===== config.mk =====
export PLATFORM = ihp-sg13g2
export DESIGN_NAME = uart_cmd_decode
export DESIGN_NICKNAME = d
export VERILOG_FILES = /design/src/rtl/sdram_uart_defs.sv /design/src/rtl/sync_fifo_8b.sv /design/src/rtl/uart_cmd_decode.sv
export SDC_FILE = /design/constraint.sdc
export NUM_CORES = 1
export LEC_CHECK = 0
export ABC_AREA = 1
export BUFFER_PORTS_ARGS = -buffer_cell sg13g2_buf_2
export CAP_MARGIN = 20
export CORE_MARGIN = 20
export CORE_UTILIZATION = 60
export DETAILED_ROUTE_END_ITERATION = 10
export PLACE_DENSITY_LB_ADDON = 0.05
export SYNTH_ARGS = -nofsm -noshare
export SYNTH_HDL_FRONTEND = slang
export SYNTH_HIERARCHICAL = 1
export SYNTH_SLANG_ARGS = --single-unit
export TNS_END_PERCENT = 1

===== constraint.sdc =====
create_clock -name sclk -period 2.05 [get_ports sclk]
set_input_delay 0.1025 -clock sclk [delete_from_list [all_inputs] [get_ports sclk]]
set_output_delay 0.1025 -clock sclk [all_outputs]
set_load 0.1 [all_outputs]

===== src/rtl/sdram_uart_defs.sv =====
// Shared constants and FSM encodings for the UART command path.
package sdram_uart_defs;

    localparam logic [7:0] HDR_WR_DEF = 8'h55;
    localparam logic [7:0] HDR_RD_DEF = 8'hAA;

    typedef enum logic [2:0] {
        S_IDLE = 3'b001,
        S_DATA = 3'b010,
        S_WAIT = 3'b100
    } cmd_state_t;

endpackage


===== src/rtl/sync_fifo_8b.sv =====
// Byte FIFO with registered read data and a synchronous flush.
module sync_fifo_8b #(
    parameter int AW = 3
) (
    input  logic          sclk,
    input  logic          s_rst_n,
    input  logic          push,
    input  logic [7:0]    din,
    input  logic          pop,
    input  logic          flush,
    output logic [7:0]    dout,
    output logic          full,
    output logic          empty,
    output logic [AW:0]   cnt
);

    localparam int DEPTH = 1 << AW;
    localparam logic [AW:0] DEPTH_C = (AW+1)'(DEPTH);

    logic [7:0]    mem [DEPTH];
    logic [AW-1:0] wp;
    logic [AW-1:0] rp;
    logic          do_push;
    logic          do_pop;

    assign full    = (cnt == DEPTH_C);
    assign empty   = (cnt == '0);
    // Flush dominates both ports in the same cycle.
    assign do_push = push && !full && !flush;
    assign do_pop  = pop && !empty && !flush;

    always_ff @(posedge sclk) begin
        if (do_push) begin
            mem[wp] <= din;
        end
    end

    always_ff @(posedge sclk or negedge s_rst_n) begin
        if (!s_rst_n) begin
            wp   <= '0;
            rp   <= '0;
            cnt  <= '0;
            dout <= '0;
        end else if (flush) begin
            wp  <= '0;
            rp  <= '0;
            cnt <= '0;
        end else begin
            if (do_push) begin
                wp <= wp + 1'b1;
            end
            if (do_pop) begin
                rp   <= rp + 1'b1;
                dout <= mem[rp];
            end
            unique case ({do_push, do_pop})
                2'b10:   cnt <= cnt + 1'b1;
                2'b01:   cnt <= cnt - 1'b1;
                default: cnt <= cnt;
            endcase
        end
    end

endmodule


===== src/rtl/uart_cmd_decode.sv =====
// Decodes UART bytes into write frames (buffered) and read commands.
module uart_cmd_decode
    import sdram_uart_defs::*;
#(
    parameter logic [7:0] HDR_WR      = HDR_WR_DEF,
    parameter logic [7:0] HDR_RD      = HDR_RD_DEF,
    parameter int         FRAME_LEN   = 4,
    parameter int         TIMEOUT_CYC = 50000,
    parameter int         FIFO_AW     = 3
) (
    input  logic               sclk,
    input  logic               s_rst_n,
    input  logic [7:0]         rx_data,
    input  logic               rx_valid,
    output logic               wr_trig,
    output logic               rd_trig,
    input  logic               wfifo_rd_en,
    output logic [7:0]         wfifo_rd_data,
    output logic               busy,
    output logic               frame_err,
    output logic [FIFO_AW:0]   fifo_cnt
);

    if (FRAME_LEN < 1 || FRAME_LEN > (1 << FIFO_AW)) begin : g_bad_len
        $error("FRAME_LEN must be in 1..2**FIFO_AW");
    end

    localparam int BW = $clog2(FRAME_LEN + 1);
    localparam int TW = $clog2(TIMEOUT_CYC + 1);
    localparam logic [BW-1:0] LAST    = BW'(FRAME_LEN - 1);
    localparam logic [TW-1:0] TO_LAST = TW'(TIMEOUT_CYC - 1);

    cmd_state_t    state;
    logic [BW-1:0] byte_cnt;
    logic [TW-1:0] to_cnt;
    logic          push;
    logic          abort;
    logic          full;
    logic          empty;

    assign busy = (state != S_IDLE);
    assign push = (state == S_DATA) && rx_valid && !full;
    // Abort on an overflowing push or an inter-byte gap that ran out.
    assign abort = (state == S_DATA) &&
                   (rx_valid ? full : (to_cnt == TO_LAST));

    sync_fifo_8b #(
        .AW (FIFO_AW)
    ) u_fifo (
        .sclk    (sclk),
        .s_rst_n (s_rst_n),
        .push    (push),
        .din     (rx_data),
        .pop     (wfifo_rd_en),
        .flush   (abort),
        .dout    (wfifo_rd_data),
        .full    (full),
        .empty   (empty),
        .cnt     (fifo_cnt)
    );

    always_ff @(posedge sclk or negedge s_rst_n) begin
        if (!s_rst_n) begin
            state     <= S_IDLE;
            byte_cnt  <= '0;
            to_cnt    <= '0;
            wr_trig   <= 1'b0;
            rd_trig   <= 1'b0;
            frame_err <= 1'b0;
        end else begin
            wr_trig   <= 1'b0;
            rd_trig   <= 1'b0;
            frame_err <= 1'b0;
            unique case (1'b1)
                (state == S_IDLE): begin
                    if (rx_valid && rx_data == HDR_WR) begin
                        state    <= S_DATA;
                        byte_cnt <= '0;
                        to_cnt   <= '0;
                    end else if (rx_valid && rx_data == HDR_RD) begin
                        rd_trig <= 1'b1;
                    end
                end
                (state == S_DATA): begin
                    if (abort) begin
                        state     <= S_IDLE;
                        frame_err <= 1'b1;
                        byte_cnt  <= '0;
                        to_cnt    <= '0;
                    end else if (rx_valid) begin
                        to_cnt <= '0;
                        if (byte_cnt == LAST) begin
                            wr_trig  <= 1'b1;
                            state    <= S_WAIT;
                            byte_cnt <= '0;
                        end else begin
                            byte_cnt <= byte_cnt + 1'b1;
                        end
                    end else begin
                        to_cnt <= to_cnt + 1'b1;
                    end
                end
                (state == S_WAIT): begin
                    if (empty && !wfifo_rd_en) begin
                        state <= S_IDLE;
                    end
                end
                default: state <= S_IDLE;
            endcase
        end
    end

endmodule

==> out/qor.csv, run 1 <==
stage;metric;value;unit
critical_path;path_max_fanout;8;
global_route;busiest_layer;Metal2;
sta;relSlewSlack;89.1;%
power;powerDensity;574;nW/um^2
die;die_h;166;um
routing;metal2_length;8950;um
global_route;first_global_vias;4468;
global_route;grt_use_metal4;0.391;%
power;internal_power;4390;uW
critical_path;crit_type;reg -> reg;
routing;wl_metal4;909;um
cts;cts_buffers;17;
sta;fin_crit_sh;91.4;%
cts;clk_transition_reported_paths;0.04;ns
sta;maxSlewViolCount;0;
global_route;overflow;0;
cts;cts_root_buf;buf_4;
global_route;antenna_found_initial;0;
power;p_seq_share;55.4;%
cts;clk_latency;0.34;ns
critical_path;cp_slowest_cell;dfrbpq_1;
die;die_x;166;um
placement;io_buffers;27;
global_route;grtUsagemetal3;12.7;%
synth;synth-seq-cells;107;
global_route;grt_pass1_wl;27600;um
finish;fillers;725;
sta;hold_violations;0;
placement;placed_cells;729;
power;switching_share;29.4;%
routing;wire_per_inst;22.4;um
critical_path;cpMostUsedCell;nand2_2;
synth;synth_area;9480;um^2
routing;detail-route-antenna-nets;0;
die;core_region_area;15200;um^2
routing;routed-wl-metal3;7150;um
synth;ys.flop_type;dfrbpq_1;
sta;final.min_clock_period;1.87;ns
sta;drv_fanout;1;
cts;max-clock-path-buffers;2;
placement;gp_congestion;0.491;
finish;num_antenna_cells;0;
die;io_pins;28;
synth;ys_top_cells_by_area;dfrbpq_1 55%, nand2_1 9.6%, o21ai_1 8.7%;
hold_path;hold_path_class;in -> reg;
sta;fin_tns_setup;0;ns
sta;setup_violations;0;
synth;synth-seq-area-share;55.3;%
finish;area_growth;14.5;%
run_status;status;finished, violations left;
die;start_util;62.5;%
power;vdd_drop_max;9.08;mV
global_route;grt_start_max_net_pins;17;
power;p_leak;0.321;uW
critical_path;endpoint_kind;flip-flop;
sta;timing.hold.ws;0.0589;ns
power;p_switching;1830;uW
die;die_area;27400;um^2
routing;dr.pass1.iters;5;
synth;synth_top_cells_by_count;126 x nand2_1, 107 x dfrbpq_1, 91 x o21ai_1;
global_route;grt_usage;8.51;%
power;power.total;6220;uW
cts;cts_tree;done;
synth;synth_top_cell_by_area;dfrbpq_1;
synth;syn_area_per_cell;15.4;um^2
routing;drt-initial-drc-count;286;
placement;hpwlAfterDp;12900;um
critical_path;required;2.25;ns
critical_path;max_stage_delay;0.21;ns
finish;layout.nets;768;
global_route;metal2_usage;22.1;%
synth;synth_warnings;4;
sta;fmax;534;MHz
die;num_rows;32;
routing;routed_wl;17000;um
critical_path;cp_cell_sequence;nand2_2, nor2b_2, nand2_1, inv_1, nand3_1, nand2_2, nand2_2, inv_2, nand2_1, inv_1, nand2_2, inv_4, nand2_2, nor2b_2, nand2_2, buf_2, o21ai_1;
critical_path;start_kind;flip-flop;
routing;num_vias;4532;
sta;rsz0062_at_grt;no;
finish;final_cells;759;
die;n_tap_cell;0;
synth;synth_top_area_share;55.3;%
cts;cts_sinks;107;
power;power_frac_clock;17.5;%
finish;drive_above_1_share;11.6;%
routing;drc;0;
synth;syn_inst;615;
cts;h-tree-depth;4;
routing;vias_per_cell;5.97;
critical_path;cp.arrival;2.08;ns
sta;worst_pin_slew;0.274;ns
sta;clock_skew;0.00525;ns
power;power_frac_comb;27.1;%
job;maxCapViolCount;0;
synth;synth_most_common_cell;nand2_1;
run_status;violations;max-fanout violations;
synth;synth_cell_types;28;
[what timing repair did]
action | 4_1_cts | 5_1_grt
setup buffers | 0 | 4
hold buffers | 4 | 0
setup endpoints to repair | 0 | 60
hold endpoints to repair | 4 | 0
resized for setup | 0 | 10
[logic make-up (layout without fill, tap and decap cells)]
kind of cell / after synthesis / after routing / share of synthesized area, %
other cells: 1 / 64 / 0.0766
compound gates: 124 / 124 / 12.2
flops: 107 / 107 / 55.3
simple gates: 303 / 303 / 26.9
buf+inv: 79 / 160 / 5.42
xor+xnor: 1 / 1 / 0.153
[layer usage]
metal | vias to the layer above | share of wire (%)
Metal3 | 157 | 42
Metal1 | 2320 | -
Metal2 | 2053 | 53
Metal4 | 2 | 5.3
Metal5 | - | 0.11
[final timing paths]
path,start,slack (ns),cells after the start,endpoint
setup / recovery,to_cnt[0],0.18,17,u_fifo/mem[3][0]
hold / removal,wfifo_rd_en,0.06,5,state[2]
setup reg to reg,to_cnt[0],0.18,17,u_fifo/mem[3][0]
hold reg to reg,u_fifo/mem[1][3],0.29,2,u_fifo/mem[1][3]
max in group asynchronous,s_rst_n,1.16,4,u_fifo/dout[1]
min in group asynchronous,s_rst_n,0.36,2,to_cnt[8]
[critical path: cells and delay by family (launching register included)]
family          cells  cell delay [ns]
simple gates       11             1.03
buf+inv             5             0.37
compound gates      1             0.11
flops               1             0.21
[placed cells by master (no fill, tap or decap)]
| cell | count |
|---|---|
| dfrbpq_1 | 107 |
| nor2b_2 | 3 |
| a221oi_1 | 2 |
| nand2_1 | 126 |
| tiehi | 64 |
| dlygate4sd3_1 | 4 |
| nand3b_1 | 1 |
| inv_4 | 2 |
| or2_1 | 1 |
| nor3_1 | 14 |
| a21oi_1 | 24 |
| buf_4 | 1 |
| nand2_2 | 16 |
| nand3_1 | 56 |
| buf_2 | 36 |
| inv_1 | 63 |
| a21o_1 | 2 |
| a22oi_1 | 5 |
| buf_8 | 16 |
| nand4_1 | 4 |
| and2_1 | 1 |
| nor2_1 | 31 |
| nor2b_1 | 5 |
| inv_2 | 3 |
| o21ai_1 | 91 |
| nor2_2 | 8 |
| nor3_2 | 3 |
| buf_1 | 35 |
| xnor2_1 | 1 |
| nand2b_1 | 34 |
[stage by stage]
step	worst slack, ns	util (%)	cell area (um^2)
final	0.176	71.6	10800
after global routing	0.00239	71.6	10800
after CTS	0.158	71.3	10800
after detailed placement	0.179	68.1	10300
after global placement	0.269	68.1	10300
after floorplan	0.278	-	9930
[layout make-up]
cell class              count  area (um^2)  area share (%)
clock buffers              17          392            3.61
clock inverters             5         27.2           0.251
inverters                  63          359            3.31
multi-input cells         428         3720            34.3
flip-flops and latches    107         5240            48.3
tie cells                  64          464            4.28
repair buffers             75          646            5.95
[flip-flops by register name, summed over array words and instances, names as in the netlist, 3 cells and up]
signal,cells
byte_cnt,3
state,3
to_cnt,16
u_fifo/cnt,4
u_fifo/dout,8
u_fifo/mem,64
u_fifo/rp,3
u_fifo/wp,3
[power by group through the flow]
stage               Sequential, uW  Combinational [uW]  Clock (uW)
CTS                           3450                1670        1110
global route                  3470                1840        1170
detailed placement            3490                1650           0
finish                        3450                1690        1090
floorplan                     3800                 915           0
global placement              3470                1620           0
(Power assumes the default switching activity.)
==> inputs of run 2 (changes only) <==
--- a/config.mk
+++ b/config.mk
@@ -5,7 +5,6 @@
 export SDC_FILE = /design/constraint.sdc
 export NUM_CORES = 1
 export LEC_CHECK = 0
-export ABC_AREA = 1
 export BUFFER_PORTS_ARGS = -buffer_cell sg13g2_buf_2
 export CAP_MARGIN = 20
 export CORE_MARGIN = 20
==> out/qor.csv, run 2 <==
stage;metric;value;unit
cts;cts_sinks;107;
finish;final_common_cell;mux2_1;
job;maxCapViolCount;0;
cts;h-tree-depth;4;
synth;synth_top_area_share;54.8;%
cts;clk_latency;0.35;ns
die;core_region_area;15200;um^2
critical_path;crit_type;reg -> reg;
sta;final.min_clock_period;1.90;ns
power;powerDensity;419;nW/um^2
die;n_tap_cell;0;
critical_path;cp.arrival;2.12;ns
critical_path;startpoint;u_fifo/cnt[3];
synth;synth_warnings;4;
finish;final_cells;585;
finish;fin_util;71.9;%
finish;largest_reg_flops;64;
placement;placed_cells;548;
die;num_rows;32;
synth;synth_top_cell_by_area;dfrbpq_1;
synth;synth-seq-cells;107;
power;p_leak;0.328;uW
sta;relSlewSlack;69.7;%
routing;num_vias;3621;
finish;fillers;672;
sta;worst_pin_slew;0.760;ns
power;vdd_drop_max;8.67;mV
finish;num_antenna_cells;0;
cts;cts_buffers;17;
hold_path;hold_path_class;in -> reg;
routing;wire_per_inst;26.2;um
critical_path;max_stage_delay;0.60;ns
finish;final_cell_mix;106 x mux2_1, 105 x dfrbpq_1, 64 x tiehi, 44 x buf_1, 29 x buf_2;
synth;syn_inst;442;
synth;syn_area_per_cell;21.7;um^2
sta;maxSlewViolCount;0;
finish;area_growth;14.2;%
sta;setup_violations;0;
run_status;status;finished, violations left;
critical_path;crit_buf_inv;1;
finish;layout.nets;584;
run_status;violations;max-fanout violations;
synth;ys_top_cells_by_area;dfrbpq_1 55%, mux2_1 20%, mux4_1 3.2%;
sta;drv_fanout;1;
critical_path;required;2.27;ns
synth;synth_top_cells_by_count;107 x dfrbpq_1, 106 x mux2_1, 28 x o21ai_1;
die;io_pins;28;
cts;clk_transition_reported_paths;0.04;ns
global_route;overflow;0;
sta;fmax;528;MHz
die;die_x;166;um
cts;cts_root_buf;buf_4;
critical_path;cp_cell_sequence;nor2b_2, and2_1, nand2_1, a21oi_2, inv_1, nand2_1, nor4_2, mux2_1;
finish;drive_above_1_share;10.9;%
cts;cts_tree;done;
critical_path;endpoint_kind;flip-flop;
finish;multi_input_area;4060;um^2
placement;io_buffers;27;
sta;rsz0062_at_grt;yes;
placement;hpwlAfterDp;11100;um
cts;max-clock-path-buffers;2;
routing;drt-initial-drc-count;131;
synth;ys.flop_type;dfrbpq_1;
global_route;first_global_vias;3785;
die;die_area;27700;um^2
die;die_h;166;um
critical_path;path_max_fanout;8;
global_route;antenna_found_initial;0;
finish;seq_area;5250;um^2
routing;vias_per_cell;6.19;
global_route;grt_pass1_wl;24700;um
placement;gp_congestion;0.478;
critical_path;path_delay_family;simple AND/OR/NAND/NOR gates;
finish;top_regs;u_fifo/mem (64), to_cnt (16), u_fifo/dout (8);
routing;drc;0;
synth;synth_cell_types;36;
hold_path;min-delay-start;rx_data[7];
critical_path;start_kind;flip-flop;
sta;fin_crit_sh;92.4;%
critical_path;cp_slowest_cell;nor4_2;
sta;clock_skew;0.00707;ns
routing;detail-route-antenna-nets;0;
sta;hold_violations;0;
critical_path;cpMostUsedCell;nand2_1;
synth;synth_most_common_cell;dfrbpq_1;
global_route;grt_start_max_net_pins;17;
routing;routed_wl;15300;um
synth;synth_area;9570;um^2
routing;dr.pass1.iters;4;
synth;synth-seq-area-share;54.8;%
critical_path;r2r_start;u_fifo/cnt[3];
finish;top_register;u_fifo/mem;
die;start_util;62.9;%
global_route;grt_usage;7.74;%
-- run 2: cell types whose count changed in the layout (fill, tap and decap cells not counted), sizes merged, moves of 8 or more --
cell / delta
inv: -48
mux2: +106
mux4: +8
nand2: -121
nand2b: -20
nand3: -44
nand4: +8
nor2: -16
nor3: -10
o21ai: -63
-- run 2: power by group --
part	switching [uW]	internal, uW	total, uW
sequential	59.1	2860	2920
clock	510	652	1160
combinational	186	313	500
total	756	3820	4580
-- run 2: per-stage QoR --
step	setup WS (ns)	area, um^2	hold WS (ns)	TNS [ns]	total power [uW]
floorplan	0.0342	10000	0.192	0	3340
global placement	0.150	10300	0.263	0	3440
detailed placement	0.0905	10300	0.263	0	3450
CTS	0.0824	10900	0.0333	0	4600
global route	-0.00654	10900	0.0312	-0.00654	4710
finish	0.155	10900	0.0470	0	4580
-- run 2: worst register-to-register path: stages (launching register included) --
cell and delay, ns:
dfrbpq_1 0.23, nor2b_2 0.13, and2_1 0.12, nand2_1 0.07, a21oi_2 0.09, inv_1 0.10, nand2_1 0.14, nor4_2 0.60
mux2_1 0.29
-- run 2: cells by family after synthesis --
| logic type | count (synthesis) | share of synthesized area [%] |
|---|---|---|
| buffers and inverters | 35 | 2.90 |
| muxes | 114 | 23.3 |
| and+or+nand+nor | 122 | 12.2 |
| DFF | 107 | 54.8 |
| other | 1 | 0.0758 |
| xor gates and xnor gates | 5 | 0.758 |
| AOI/OAI and AO/OA | 58 | 5.97 |
-- run 2: cell type report --
type	instances	share of cell area, %
clock inverters	5	0.249
multi-input cells	299	37.1
clock buffers	27	4.25
tie cells	64	4.25
repair buffers	68	5.39
flip-flops and latches	107	48.0
inverters	15	0.747
-- run 2: worst paths after layout --
check,to,slack [ns],depth (start not counted)
hold reg to reg,byte_cnt[2],0.27,2
hold / removal,state[1],0.05,3
setup / recovery,u_fifo/mem[3][7],0.15,8
min in group asynchronous,to_cnt[12],0.35,2
max in group asynchronous,u_fifo/dout[0],1.11,4
setup reg to reg,u_fifo/mem[3][7],0.15,8
-- run 2: what timing repair did --
action                     4_1_cts  5_1_grt
setup endpoints to repair        0       47
hold endpoints to repair         4        0
hold buffers                     4        0
setup buffers                    0        1
gates resized for setup          0        3
-- run 2: metal layers --
metal   vias up  global-route usage [%]  wire length [um]
Metal4        0                       0               343
Metal5        -                       0                 0
Metal3       74                    12.2              6890
Metal2     1647                    19.6              8100
Metal1     1900                       -                 -
==> inputs of run 3 (changes only) <==
--- a/config.mk
+++ b/config.mk
@@ -5,10 +5,10 @@
 export SDC_FILE = /design/constraint.sdc
 export NUM_CORES = 1
 export LEC_CHECK = 0
-export BUFFER_PORTS_ARGS = -buffer_cell sg13g2_buf_2
+export BUFFER_PORTS_ARGS = -buffer_cell sg13g2_buf_4
 export CAP_MARGIN = 20
 export CORE_MARGIN = 20
-export CORE_UTILIZATION = 60
+export CORE_UTILIZATION = 40
 export DETAILED_ROUTE_END_ITERATION = 10
 export PLACE_DENSITY_LB_ADDON = 0.05
 export SYNTH_ARGS = -nofsm -noshare
==> out/qor.csv, run 3 (synthesis gave the netlist of run 2 again) <==
stage;metric;value;unit
finish;fillers;1310;
sta;fin_tns_setup;0;ns
routing;metal2_length;8660;um
cts;max-clock-path-buffers;2;
job;maxCapViolCount;0;
routing;routed_wl;16600;um
power;p_leak;0.812;uW
sta;relSlewSlack;74.7;%
finish;final_common_cell;mux2_1;
global_route;overflow;0;
sta;final.min_clock_period;1.86;ns
placement;dpl_cell_area;10500;um^2
global_route;first_global_vias;3740;
power;vdd_drop_max;5.81;mV
placement;io_buffers;27;
routing;num_vias;3526;
die;die_x;195;um
finish;area_growth;19.3;%
routing;detail-route-antenna-nets;0;
die;die_area;37900;um^2
critical_path;cp.arrival;2.04;ns
cts;cts_sinks;107;
cts;clk_latency;0.30;ns
die;start_util;41.1;%
sta;maxSlewViolCount;0;
placement;gp_congestion;0.476;
power;powerDensity;463;nW/um^2
sta;worst_pin_slew;0.635;ns
global_route;antenna_found_initial;0;
placement;hpwlAfterDp;12100;um
finish;top_regs;u_fifo/mem (64), to_cnt (16), u_fifo/dout (8);
routing;wire_per_inst;28.5;um
critical_path;endpoint_kind;flip-flop;
global_route;grt_start_max_net_pins;17;
sta;fmax;539;MHz
cts;cts_root_buf;buf_8;
routing;drt-initial-drc-count;163;
cts;cts_tree;done;
finish;drive_above_1_share;11.6;%
finish;layout.nets;584;
cts;cts_buffers;17;
routing;topRoutingLayerUsed;Metal4;
routing;vias_per_cell;6.03;
die;n_tap_cell;0;
critical_path;start_kind;flip-flop;
finish;final_area;11400;um^2
routing;drc;0;
hold_path;hold_path_class;in -> reg;
sta;setup_violations;0;
critical_path;path_max_fanout;8;
critical_path;required;2.23;ns
critical_path;crit_type;reg -> reg;
sta;fin_crit_sh;90.5;%
routing;dr.pass1.iters;4;
global_route;grt_usage;6.05;%
cts;clk_transition_reported_paths;0.03;ns
sta;hold_violations;0;
finish;largest_reg_flops;64;
run_status;status;finished, violations left;
finish;final_cell_mix;106 x mux2_1, 105 x dfrbpq_1, 64 x tiehi, 41 x buf_1, 28 x o21ai_1;
sta;drv_fanout;1;
run_status;violations;max-fanout violations;
sta;rsz0062_at_grt;no;
die;io_pins;28;
finish;top_register;u_fifo/mem;
finish;num_antenna_cells;0;
finish;fin_util;49.0;%
global_route;grt_pass1_wl;25600;um
routing;routed-wl-metal3;7700;um
routing;wl_metal4;284;um
cts;h-tree-depth;4;
die;die_h;195;um
die;num_rows;40;
die;core_region_area;23300;um^2
sta;clock_skew;0.00383;ns
==> run 3: cell types whose count changed in the layout (fill, tap and decap cells not counted), moves of 3 or more <==
cell | before | now
buf_1 | 44 | 41
buf_16 | 0 | 16
buf_2 | 29 | 8
buf_4 | 2 | 27
buf_8 | 16 | 2
dlygate4sd3_1 | 4 | 1
==> run 3: cell type report <==
| cell class | instances | area [um^2] | share of cell area (%) |
|---|---|---|---|
| clock inverter | 5 | 27.2 | 0.238 |
| sequential | 107 | 5250 | 45.9 |
| timing repair buffer | 68 | 729 | 6.39 |
| inverter | 15 | 81.6 | 0.715 |
| tie | 64 | 464 | 4.07 |
| clock buffer | 27 | 822 | 7.20 |
| multi-input combinational | 299 | 4050 | 35.5 |
==> run 3: path summary, 6_finish.rpt <==
path                                from               end  slack [ns]  cells past startpoint
hold reg to reg              byte_cnt[2]       byte_cnt[2]        0.28                      2
hold / removal                rx_data[5]           rd_trig        0.01                      3
setup reg to reg           u_fifo/cnt[3]  u_fifo/mem[6][4]        0.19                      8
max in group asynchronous        s_rst_n         to_cnt[4]        1.47                      3
setup / recovery           u_fifo/cnt[3]  u_fifo/mem[6][4]        0.19                      8
min in group asynchronous        s_rst_n        to_cnt[15]        0.02                      1
==> run 3: routing by layer <==
metal,global-route usage (%),vias to the layer above
Metal5,0,-
Metal1,-,1894
Metal4,0,0
Metal3,10.1,34
Metal2,14.6,1598
==> run 3: power by group <==
| part | switching [uW] | internal [uW] |
|---|---|---|
| clock network | 620 | 1230 |
| logic | 192 | 318 |
| registers | 60.2 | 2870 |
| total | 872 | 4410 |
==> run 3: timing repair <==
action / 4_1_cts / 5_1_grt
hold endpoints to repair: 1 / 0
hold buffers: 1 / 0
resized for setup: 0 / 1
endpoints found under the setup margin: 0 / 14
setup buffers: 0 / 1
==> run 3: critical path, stage by stage (launching register included) <==
cell      delay (ns)
dfrbpq_1        0.23
nor2b_2         0.13
and2_1          0.11
nand2_1         0.06
a21oi_1         0.16
inv_1           0.12
nand2_1         0.15
nor4_2          0.52
mux2_1          0.27
==> run 3: metrics by stage <==
step | hold slack, ns | instances | power [uW] | setup WS, ns
floorplan | 0.192 | 505 | 3340 | 0.0342
global placement | 0.268 | 551 | 3470 | 0.206
detailed placement | 0.269 | 551 | 3470 | 0.149
CTS | 0.00123 | 584 | 5330 | 0.140
global route | 0.00441 | 585 | 5430 | 0.0174
finish | 0.0107 | 585 | 5290 | 0.195
